==> src/rtl/cla_serial_adder_pkg.sv <==
// Shared definitions for the nibble-serial CLA adder.
//   state_e : FSM state encoding (the unused code 2'd3 is treated as IDLE)
//   NIB_W   : width of one CLA slice / one serial step
package cla_serial_adder_pkg;

    localparam int unsigned NIB_W = 4;

    typedef enum logic [1:0] {
        S_IDLE = 2'd0,
        S_RUN  = 2'd1,
        S_DONE = 2'd2
    } state_e;

endpackage

==> src/rtl/cla_serial_adder_cla4_aug.sv <==
// cla4_aug: 4-bit carry-lookahead slice with group propagate/generate.
//   a, b  : 4-bit operand nibbles
//   cin   : carry into bit 0
//   s     : 4-bit sum
//   pout  : group propagate (all four bits propagate)
//   gout  : group generate (a carry is produced inside the nibble)
// The slice does not expose its own carry-out; callers form it from pout/gout.
module cla4_aug
    import cla_serial_adder_pkg::*;
(
    input  logic [NIB_W-1:0] a,
    input  logic [NIB_W-1:0] b,
    input  logic             cin,
    output logic [NIB_W-1:0] s,
    output logic             pout,
    output logic             gout
);

    logic [NIB_W-1:0] p;
    logic [NIB_W-1:0] g;
    logic [NIB_W-1:0] c;

    always_comb begin
        p = a ^ b;
        g = a & b;

        c[0] = cin;
        c[1] = g[0] | (p[0] & cin);
        c[2] = g[1] | (p[1] & g[0]) | (p[1] & p[0] & cin);
        c[3] = g[2] | (p[2] & g[1]) | (p[2] & p[1] & g[0])
             | (p[2] & p[1] & p[0] & cin);

        s    = p ^ c;
        pout = &p;
        gout = g[3] | (p[3] & g[2]) | (p[3] & p[2] & g[1])
             | (p[3] & p[2] & p[1] & g[0]);
    end

endmodule

==> src/rtl/cla_serial_adder.sv <==
// cla_serial_adder: WIDTH-bit adder that reuses one cla4_aug slice, one
// nibble per cycle, LSB nibble first.
//   clk, rst : clock (rising edge), asynchronous active-high reset
//   start    : request, accepted only in IDLE or DONE
//   a, b     : operands, captured on accept
//   cin      : carry-in, captured on accept
//   busy     : high while nibbles are being processed
//   done     : one-cycle pulse when sum/cout/ovf are valid
//   sum      : result, held until the next accepted start
//   cout     : carry out of bit WIDTH-1
//   ovf      : two's-complement overflow
module cla_serial_adder
    import cla_serial_adder_pkg::*;
#(
    parameter int unsigned WIDTH = 16
) (
    input  logic             clk,
    input  logic             rst,
    input  logic             start,
    input  logic [WIDTH-1:0] a,
    input  logic [WIDTH-1:0] b,
    input  logic             cin,
    output logic             busy,
    output logic             done,
    output logic [WIDTH-1:0] sum,
    output logic             cout,
    output logic             ovf
);

    localparam int unsigned NNIB  = WIDTH / NIB_W;
    localparam int unsigned IDX_W = $clog2(NNIB);

    if ((WIDTH % NIB_W) != 0 || WIDTH < 8) begin : g_bad_width
        $error("cla_serial_adder: WIDTH must be a multiple of 4 and >= 8");
    end

    state_e             state_q,  state_d;
    logic [IDX_W-1:0]   idx_q,    idx_d;
    logic [WIDTH-1:0]   op_a_q,   op_a_d;
    logic [WIDTH-1:0]   op_b_q,   op_b_d;
    logic               carry_q,  carry_d;
    logic               busy_q,   busy_d;
    logic               done_q,   done_d;
    logic [WIDTH-1:0]   sum_q,    sum_d;
    logic               cout_q,   cout_d;
    logic               ovf_q,    ovf_d;

    logic [NIB_W-1:0]   nib_a;
    logic [NIB_W-1:0]   nib_b;
    logic [NIB_W-1:0]   nib_s;
    logic               nib_p;
    logic               nib_g;
    logic               carry_nxt;
    logic               last_nib;
    logic               c_msb;
    logic               accept;

    cla4_aug u_cla4 (
        .a    (nib_a),
        .b    (nib_b),
        .cin  (carry_q),
        .s    (nib_s),
        .pout (nib_p),
        .gout (nib_g)
    );

    always_comb begin
        nib_a     = op_a_q[idx_q*NIB_W +: NIB_W];
        nib_b     = op_b_q[idx_q*NIB_W +: NIB_W];
        carry_nxt = nib_g | (nib_p & carry_q);
        last_nib  = (idx_q == IDX_W'(NNIB - 1));
        // Carry into the MSB recovered from the MSB sum bit being written now.
        c_msb     = op_a_q[WIDTH-1] ^ op_b_q[WIDTH-1] ^ nib_s[NIB_W-1];
        accept    = 1'b0;

        state_d = state_q;
        idx_d   = idx_q;
        op_a_d  = op_a_q;
        op_b_d  = op_b_q;
        carry_d = carry_q;
        busy_d  = 1'b0;
        done_d  = 1'b0;
        sum_d   = sum_q;
        cout_d  = cout_q;
        ovf_d   = ovf_q;

        case (state_q)
            S_RUN: begin
                sum_d[idx_q*NIB_W +: NIB_W] = nib_s;
                carry_d = carry_nxt;
                if (last_nib) begin
                    state_d = S_DONE;
                    done_d  = 1'b1;
                    cout_d  = carry_nxt;
                    ovf_d   = c_msb ^ carry_nxt;
                end else begin
                    idx_d   = idx_q + 1'b1;
                    busy_d  = 1'b1;
                end
            end
            S_DONE: begin
                accept  = start;
                state_d = S_IDLE;
            end
            default: begin
                accept  = start;
                state_d = S_IDLE;
            end
        endcase

        if (accept) begin
            state_d = S_RUN;
            op_a_d  = a;
            op_b_d  = b;
            carry_d = cin;
            idx_d   = '0;
            busy_d  = 1'b1;
        end
    end

    always_ff @(posedge clk or posedge rst) begin
        if (rst) begin
            state_q <= S_IDLE;
            idx_q   <= '0;
            op_a_q  <= '0;
            op_b_q  <= '0;
            carry_q <= 1'b0;
            busy_q  <= 1'b0;
            done_q  <= 1'b0;
            sum_q   <= '0;
            cout_q  <= 1'b0;
            ovf_q   <= 1'b0;
        end else begin
            state_q <= state_d;
            idx_q   <= idx_d;
            op_a_q  <= op_a_d;
            op_b_q  <= op_b_d;
            carry_q <= carry_d;
            busy_q  <= busy_d;
            done_q  <= done_d;
            sum_q   <= sum_d;
            cout_q  <= cout_d;
            ovf_q   <= ovf_d;
        end
    end

    assign busy = busy_q;
    assign done = done_q;
    assign sum  = sum_q;
    assign cout = cout_q;
    assign ovf  = ovf_q;

endmodule

==> config.mk <==
export PLATFORM = ihp-sg13g2
export DESIGN_NAME = cla_serial_adder
export DESIGN_NICKNAME = d
export VERILOG_FILES = /design/src/rtl/cla_serial_adder_pkg.sv /design/src/rtl/cla_serial_adder_cla4_aug.sv /design/src/rtl/cla_serial_adder.sv
export SDC_FILE = /design/constraint.sdc
export NUM_CORES = 1
export LEC_CHECK = 0
export BUFFER_PORTS_ARGS = -buffer_cell sg13g2_buf_2
export CAP_MARGIN = 20
export CORE_ASPECT_RATIO = 1.25
export CORE_UTILIZATION = 41
export CTS_CLUSTER_SIZE = 7
export DETAILED_ROUTE_END_ITERATION = 10
export PLACE_DENSITY_LB_ADDON = 0.3
export SLEW_MARGIN = 30
export SYNTH_ARGS = -nofsm -noshare
export SYNTH_HDL_FRONTEND = slang
export SYNTH_HIERARCHICAL = 1
export SYNTH_SLANG_ARGS = --single-unit
==> constraint.sdc <==
create_clock -name clk -period 3.96 [get_ports clk]
set_input_delay 0.594 -clock clk [delete_from_list [all_inputs] [get_ports clk]]
set_output_delay 0.594 -clock clk [all_outputs]
set_load 0.02 [all_outputs]
After elaboration in Yosys (flattened, before gate mapping)
Cells that the tools add are included.
{ "classes": {"add_sub_neg": 2, "eq_ne": 4, "n_shift": 4, "n_mux": 15, "bitwise": 31, "reduce_logical": 4} }
{ "op_table": {"columns": ["op", "count"], "rows": [
  ["$neg 4->34", 1],
  ["$shift 4x34->16 const A", 1],
  ["$shiftx 4x34->16", 1],
  ["$shiftx 16x5->4", 2],
  ["$bwmux 16", 1],
  ["$and 1x1->1", 15],
  ["$mux 2", 6],
  ["$or 1x1->1", 10],
  ["$mux 1", 8],
  ["$xor 4x4->4", 2],
  ["$and 4x4->4", 1],
  ["$reduce_and 2->1", 2],
  ["$reduce_and 4->1", 1],
  ["$ne 3x3->1 const B", 1],
  ["$xor 1x1->1", 3],
  ["$add 2x1->2 const B", 1],
  ["$eq 2x1->1 const B", 1],
  ["$eq 2x2->1 const B", 1],
  ["$ne 2x1->1 const B", 1],
  ["$reduce_bool 2->1", 1]
]} }
{ "word_totals": {"ff_bits": 57, "input_bits": 36, "output_inout_bits": 20, "elab_cells": 70} }

Logic depth before layout (Yosys ltp)
Gate-level depths: netlist of the first run.
{ "depth": {"ltp_word": 9, "mapped_depth": 12, "mapped_depth_nobuf": 9} }

Hierarchy
Netlist of the first run, hierarchy kept.
{ "modules_own_cells": {"columns": ["module", "instances", "cells_per_inst", "area_per_inst_um2", "seq_area_each_um2"], "rows": [
  ["cla_serial_adder", 1, 151, 4461.5, 2792.4],
  ["cla4_aug", 1, 41, 431.8, 0.0]
]} }

Worst setup path after synthesis of the first run
OpenSTA, ideal clock, no wires.
{ "synth_timing": {"path_kind": "reg-to-reg", "from": "reg idx_q[0]", "to": "reg ovf_q (netlist: ovf)", "setup_time_ns": 0.118, "t_arrival_ns": 1.665, "required_time_ns": 3.842, "slack_ns": 2.177, "stages_incl_launch_ff": 13, "path_buffers": 3, "period_less_slack_ns": 1.783, "path_cell_list": "dfrbpq_1 > buf_4 > buf_2 > mux4_1 > buf_8 > nor2_1 > nor3_2 > mux2_1 > and4_1 > xnor2_1 > xnor2_1 > xnor2_1 > mux2_1"} }
{ "synth_between": {"elab_chain_cells": 9, "elab_cells_between_ends": 28, "cone_classes": "eq/ne: 1; shift: 2; bitwise: 23; reduce/logical: 2"} }
{ "synth_lines": {"columns": ["item", "line_no", "text"], "rows": [
  ["start: declaration", "cla_serial_adder.sv:38", "logic [IDX_W-1:0] idx_q, idx_d;"],
  ["start signal: assignment", "cla_serial_adder.sv:135", "idx_q <= idx_d;"],
  ["$shiftx 16x5->4 (*)", "cla_serial_adder.sv:69", "nib_b = op_b_q[idx_q*NIB_W +: NIB_W];"],
  ["named net nib_b[1]", "cla_serial_adder.sv:49", "logic [NIB_W-1:0] nib_b;"],
  ["$and 4x4->4 or $xor 4x4->4 (tied branches)", "cla_serial_adder_cla4_aug.sv:25, cla_serial_adder_cla4_aug.sv:24", null],
  ["$and 1x1->1 (on tied branches)", "cla_serial_adder_cla4_aug.sv:30, cla_serial_adder_cla4_aug.sv:31", null],
  ["$or 1x1->1 (tied with other cells)", "cla_serial_adder_cla4_aug.sv:30", "c[3] = g[2] | (p[2] & g[1]) | (p[2] & p[1] & g[0])"],
  ["$or 1x1->1 or $and 1x1->1 (tied branches)", "cla_serial_adder_cla4_aug.sv:30, cla_serial_adder_cla4_aug.sv:31", null],
  ["$or 1x1->1 (*)", "cla_serial_adder_cla4_aug.sv:31", "| (p[2] & p[1] & p[0] & cin);"],
  ["$xor 4x4->4 (*)", "cla_serial_adder_cla4_aug.sv:33", "s = p ^ c;"],
  ["named net nib_s[3]", "cla_serial_adder.sv:50", "logic [NIB_W-1:0] nib_s;"],
  ["$xor 1x1->1 (*)", "cla_serial_adder.sv:73", "c_msb = op_a_q[WIDTH-1] ^ op_b_q[WIDTH-1] ^ nib_s[NIB_W-1];"],
  ["$xor 1x1->1 (*)", "cla_serial_adder.sv:95", "ovf_d = c_msb ^ carry_nxt;"],
  ["end signal: assignment", "cla_serial_adder.sv:143", "ovf_q <= ovf_d;"],
  ["end: declaration", "cla_serial_adder.sv:46", "logic ovf_q, ovf_d;"]
]} }
The timed path passes the listed nets; every way through them passes the cells marked *.
A chain may end at the register's enable or synchronous reset.

Worst setup path in the final report of the first run
{ "layout_timing": {"from": "reg idx_q[0]", "to": "reg ovf_q (netlist: ovf)"} }
{ "layout_between": {"elab_cells_between_ends": 28, "cone_classes": "eq/ne: 1; shift: 2; bitwise: 23; reduce/logical: 2"} }
{ "layout_lines": {"columns": ["item", "line_no", "text"], "rows": [
  ["$shiftx 16x5->4", "cla_serial_adder.sv:68", "nib_a = op_a_q[idx_q*NIB_W +: NIB_W];"],
  ["named net nib_a[3]", "cla_serial_adder.sv:48", "logic [NIB_W-1:0] nib_a;"],
  ["$xor 4x4->4", "cla_serial_adder_cla4_aug.sv:24", "p = a ^ b;"],
  ["$xor 4x4->4", "cla_serial_adder_cla4_aug.sv:33", null],
  ["named net nib_s[3]", "cla_serial_adder.sv:50", null],
  ["$xor 1x1->1", "cla_serial_adder.sv:73", null],
  ["$xor 1x1->1", "cla_serial_adder.sv:95", null]
]} }
The timed path passes the listed nets, and every way through them passes these cells.

==> impl_results.md, run 1 <==
* Starting density of the core at 42.9%
* Slowest CP cell: mux4_1
* Post CTS Setup Buffer Count at 0
* Total number of vias at 1665
* Post-synth top area share at 57.1%
* Post-route clock period utilization at a little over half
* Status: finished with violations
* Required @ worst endpoint at around 4200 ps
* Tapcells inserted at 0
* Syn_nets at 228
* Proportion of layout cells with a drive suffix above 1 at 29.5%
* Dominant synthesized flop cell: dfrbpq_1
* Total Wirelength at 8.17 mm
* Simple-Gate Fraction of Synth Area at 7.42%
* Most common cell on crit path: xnor2_1
* Max-fanout violation count at 1
* Clock Root Buffer: buf_4
* Ys Warns at 4
* Cell taking the most area after synthesis: dfrbpq_1
* Max Clock Skew at 2.80 ps
* H-tree levels at 4
* Largest net degree at the start of global routing at 17
* TritonCTS clock tree: done
* Worst slew pin tran at 293 ps
* Chip width at 133 um
* R2r endpoint: ovf
* Die Footprint at 20900 um^2
* CTS clk-pin slew, worst paths at 30 ps
* Syn Area/Cell at 25.5 um^2
* R2R cell count at 10
* CTS sink count at 57
* Vias/cell at 5.93
* Mux contribution to synthesized area at 25.0%
* GRT Util Overall at 5.87%
* Main combinational cell family by area after synthesis: multiplexers
* Crit path largest cell delay at 330 ps
* Setup TNS at 0 ps
* Hold Path Class: flop to flop
* Cell count after synthesis at 192
* Area contributors post-synth: dfrbpq_1 57%, mux2_1 17%, mux4_1 6.2%
* Arr. time, crit path at approximately 2300 ps
* Minimum clock period at around 2100 ps
* Setup slack, reg-to-reg at 1850 ps
* DR WL/cell at 29.1 um
* Hold Path Cell Cnt at 1
* Pre-antenna DRT Iters at 4
* Final hold violation count at 0
* Gpl congestion at 0.489
* Maxcap violations at 0
* Leading cell type in the layout, fill and taps excluded: dfrbpq_1
* Row count at 31
* Total CTS buffers at 17
* Final net count at 312
* Area Growth Syn to Fin at 17.8%
* Hold endpoint: sum[0]
* Count of final setup violators at 0
* Relative slew margins at 88.3%
* Crit path max-delay family: XOR/XNOR gates
* Grt ovf at 0
* Core area at 11400 um^2
* RSZ-0062 raised after global routing: no
* Failing checks: fanout limit
* Hold_sp: sum[0]
* First-pass GRT wire length at roughly 13 mm
* WP buf/inv at 1
* Die Height at around 160 um
* Port Buf Inserts at 55
* Crit-path max FO at 8
* Crit-path cells: buf_1, mux4_1, xnor2_1, nand2b_1, mux2_1, and4_1, xnor2_1, xnor2_1, xnor2_1, mux2_1
* Slew Limit Fails at 0
* Post-DP HPWL at 6.45 mm
* Netlist cell types at 28
* FMAX at roughly 480 MHz
* Antenna viol nets, final at 0
* Most frequent cells in the layout: 57 x dfrbpq_1, 55 x buf_2, 45 x mux2_1
* Endpoint type of the worst setup path: flop
* Netlist Area Pre-Place at between 4000 and 5000 um^2
* DRC viols at 0
* Worst-skew pair later-pin latency at 330 ps
* Post-synthesis xor/xnor area fraction at 2.97%
* WS Path Type: flop to flop
* CP Launch Type: flop
* WP depth at 10
* Clock buffer depth at 2
* Ant diodes at 0
* Hold_buf cts at 0
* Post-synthesis compound-gate area fraction at 3.15%
* Reg-to-Reg Start: idx_q[0]
* I/O pins at 56
* Post-CTS sizing at 0
* Vias in the first global route at approximately 1900
* Initial DRC count at 62
* Post-synthesis register bit count at 57
* Initial antenna violation count at 0
* Seq/Total Area, Yosys at 57.1%
[routing by layer]
layer	up-vias	GRT usage, %	part of all wire [%]	wire length [um]
Metal4	0	0	0.82	67
Metal3	15	9.39	45	3670
Metal1	918	-	-	-
Metal5	-	0	0	0
Metal2	732	14.7	54	4440
[layout make-up]
class	count	area (um^2)
clock buffers	17	392
clock inverters	7	38.1
fillers	650	5650
inverters	4	21.8
multi-input cells	122	1880
flip-flops and latches	57	2790
repair buffers	74	637
[cells in the mapped netlist (all sizes together) (2+ instances only)]
cell and count:
a21oi 12, and3 2, xnor2 9, mux2 50
buf 9, nor3 3, inv 4, nand3 3
and2 2, nand2 5, nor2 14, a22oi 2
nand2b 5, mux4 8, dfrbpq 57
[state kept, by name, indices dropped and copies added (netlist names)]
name	cells
op_b_q	16
busy	1
op_a_q	16
idx_q	2
ovf	1
carry_q	1
sum	16
state_q	2
done	1
cout	1
[worst max path at each step]
| stage | startpoint | end | slack (ps) |
|---|---|---|---|
| after floorplan | rst | busy | 2160 |
| after global placement | idx_q[1] | ovf | 1920 |
| after detailed placement | idx_q[1] | ovf | 1860 |
| after CTS | idx_q[1] | ovf | 1840 |
| after global routing | idx_q[0] | ovf | 1690 |
| final | idx_q[0] | ovf | 1850 |
[kinds of logic (layout without fill, tap and decap cells)]
| group | count (synthesis) | count (layout) |
|---|---|---|
| AOI/OAI and AO/OA | 16 | 16 |
| xor gates and xnor gates | 10 | 10 |
| buffers and inverters | 13 | 102 |
| DFF | 57 | 57 |
| muxes | 58 | 58 |
| and+or+nand+nor | 38 | 38 |
[through the flow]
stage                     instance area (um^2)  util, %  hold slack, ps  cells  setup slack (ps)
final                                     5760     50.5             315    281              1850
after global routing                      5760     50.5             332    281              1690
after CTS                                 5760     50.5             319    281              1840
after detailed placement                  5330     46.7             302    257              1860
after global placement                    5330     46.7             307    257              1920
after floorplan                           4890        -             298    192              2160
Power of run 1 is not shown: default switching activity piles up to over one toggle a cycle in this logic, so the estimate is an artifact.
==> run 2: changes to the inputs <==
- clock period: 3.96 -> 1.8 ns (I/O delays scaled with it)
==> impl_results.md, run 2 (synthesized netlist as in run 1, its figures left out) <==
* Status: finished with violations (unchanged)
* Failing checks: fanout limit (unchanged)
* WS Path Type: flop to flop (unchanged)
* CTS sink count at 57 (unchanged)
* Initial antenna violation count at 0 (unchanged)
* Pre-antenna DRT Iters at 4 (unchanged)
* Antenna viol nets, final at 0 (unchanged)
* First-pass GRT wire length at 12.7 mm (was 12.8 mm)
* Metal3 WL post-DR at 3.71 mm (was 3.67 mm)
* Proportion of layout cells with a drive suffix above 1 at 33.3% (was 29.5%)
* Die Height at 157 um (unchanged)
* H-tree levels at 4 (unchanged)
* Vias in the first global route at 1913 (was 1888)
* Clock buffer depth at 2 (unchanged)
* Clock Root Buffer: buf_4 (unchanged)
* RSZ-0062 raised after global routing: no (unchanged)
* Filler cell count at 611 (was 650)
* Row count at 31 (unchanged)
* Total Wirelength at 8.17 mm (about the same)
* Minimum clock period at 1680 ps (was 2110 ps)
* DRC viols at 0 (unchanged)
* Placed Cells at 263 (was 257)
* Required @ worst endpoint at 2010 ps (was 4170 ps)
* Total number of vias at 1725 (was 1665)
* Core area at 11400 um^2 (unchanged)
* Crit-path max FO at 8 (unchanged)
* Gpl congestion at 0.507 (was 0.489)
* Vias/cell at 5.93 (about the same)
* Util after Layout at 51.8% (was 50.5%)
* Area Growth Syn to Fin at 20.9% (was 17.8%)
* Chip width at 133 um (unchanged)
* Post-DP HPWL at 6.46 mm (was 6.45 mm)
* DR WL/cell at 28.1 um (was 29.1 um)
* Endpoint type of the worst setup path: flop (unchanged)
* I/O pins at 56 (unchanged)
* Final net count at 322 (was 312)
* Arr. time, crit path at 1890 ps (was 2320 ps)
* Total CTS buffers at 17 (unchanged)
* Leading cell type in the layout, fill and taps excluded: buf_2 (was dfrbpq_1)
* Metal4 wire len at 71 um (was 67 um)
* Maxcap violations at 0 (unchanged)
* Slew Limit Fails at 0 (unchanged)
* Relative slew margins at 89.9% (was 88.3%)
* Worst slew pin tran at 253 ps (was 293 ps)
* Port Buf Inserts at 55 (unchanged)
* GRT Util Overall at 5.81% (was 5.87%)
* Max Clock Skew at 7.81 ps (was 2.80 ps)
* Count of final setup violators at 0 (unchanged)
* Final hold violation count at 0 (unchanged)
* Initial DRC count at 109 (was 62)
* Max-fanout violation count at 1 (unchanged)
* Largest net degree at the start of global routing at 17 (unchanged)
* Worst-skew pair later-pin latency at 330 ps (about the same)
* CP Launch Type: flop (unchanged)
* Tapcells inserted at 0 (unchanged)
* Die Footprint at 20900 um^2 (unchanged)
* Starting density of the core at 42.9% (unchanged)
* Grt ovf at 0 (unchanged)
* Register Area at 2790 um^2 (about the same)
* CTS clk-pin slew, worst paths at 30 ps (about the same)
* Setup TNS at 0 ps (unchanged)
* R2R cell count at 11 (was 10)
* Post-route clock period utilization at 93.3% (was 53.2%)
* Hold Path Cell Cnt at 2 (was 1)
* Post-route insts no fill at 291 (was 281)
* Ant diodes at 0 (unchanged)
* Hold Path Class: primary input to flop (was flop to flop)
* TritonCTS clock tree: done (unchanged)
* FMAX at 596 MHz (was 475 MHz)
* Hold slack at 127 ps (was 315 ps)
* Most frequent cells in the layout: 62 x buf_2, 56 x dfrbpq_1, 45 x mux2_1 (was 57 x dfrbpq_1, 55 x buf_2, 45 x mux2_1)
* Wire length on Metal2 at 4.39 mm (was 4.44 mm)
* Area of the multi-input gates at 1890 um^2 (was 1880 um^2)
[run 2: final timing paths]
| check | start | endpoint | slack (ps) |
|---|---|---|---|
| worst max-delay path | idx_q[0] | ovf | 120 |
| worst min-delay path | a[5] | op_a_q[5] | 130 |
| worst max register to register | idx_q[0] | ovf | 120 |
| worst min register to register | cout | cout | 310 |
| max in group asynchronous | rst | sum[4] | 1100 |
| min in group asynchronous | rst | sum[5] | 360 |
[run 2: area by class of cell]
| class | instances | area share (%) |
|---|---|---|
| Clock buffer | 17 | 6.62 |
| Multi-Input combinational cell | 122 | 32.0 |
| Sequential cell | 57 | 47.2 |
| Timing Repair Buffer | 84 | 13.2 |
| Clock inverter | 7 | 0.644 |
| Inverter | 4 | 0.368 |
[run 2: per-stage QoR]
| stage | worst slack (ps) | cell area [um^2] |
|---|---|---|
| floorplan | 17.0 | 4890 |
| global placement | 73.0 | 5440 |
| detailed placement | 22.9 | 5440 |
| CTS | 5.28 | 5870 |
| global route | 9.50 | 5920 |
| finish | 121 | 5920 |
[run 2: what timing repair did]
action | CTS | global route
setup buffers | 0 | 4
hold buffers | 0 | 0
resized for setup | 0 | 7
endpoints found under the setup margin | 0 | 1
[run 2: critical path: stages (launching register included)]
cell and delay (ps):
dfrbpq_1 210, buf_8 110, buf_2 90, mux4_1 150
a21oi_2 90, nor3_2 170, mux2_1 140, and4_1 160
xnor2_1 110, xnor2_1 110, xnor2_1 110, mux2_1 100
[run 2: metal layers]
layer | GRT usage [%] | vias up | share of wire (%)
Metal1 | - | 936 | -
Metal2 | 14.4 | 771 | 54
Metal3 | 9.44 | 18 | 45
Metal4 | 0 | 0 | 0.87
Metal5 | 0 | - | 0
Power of run 2 is left out for the same reason.
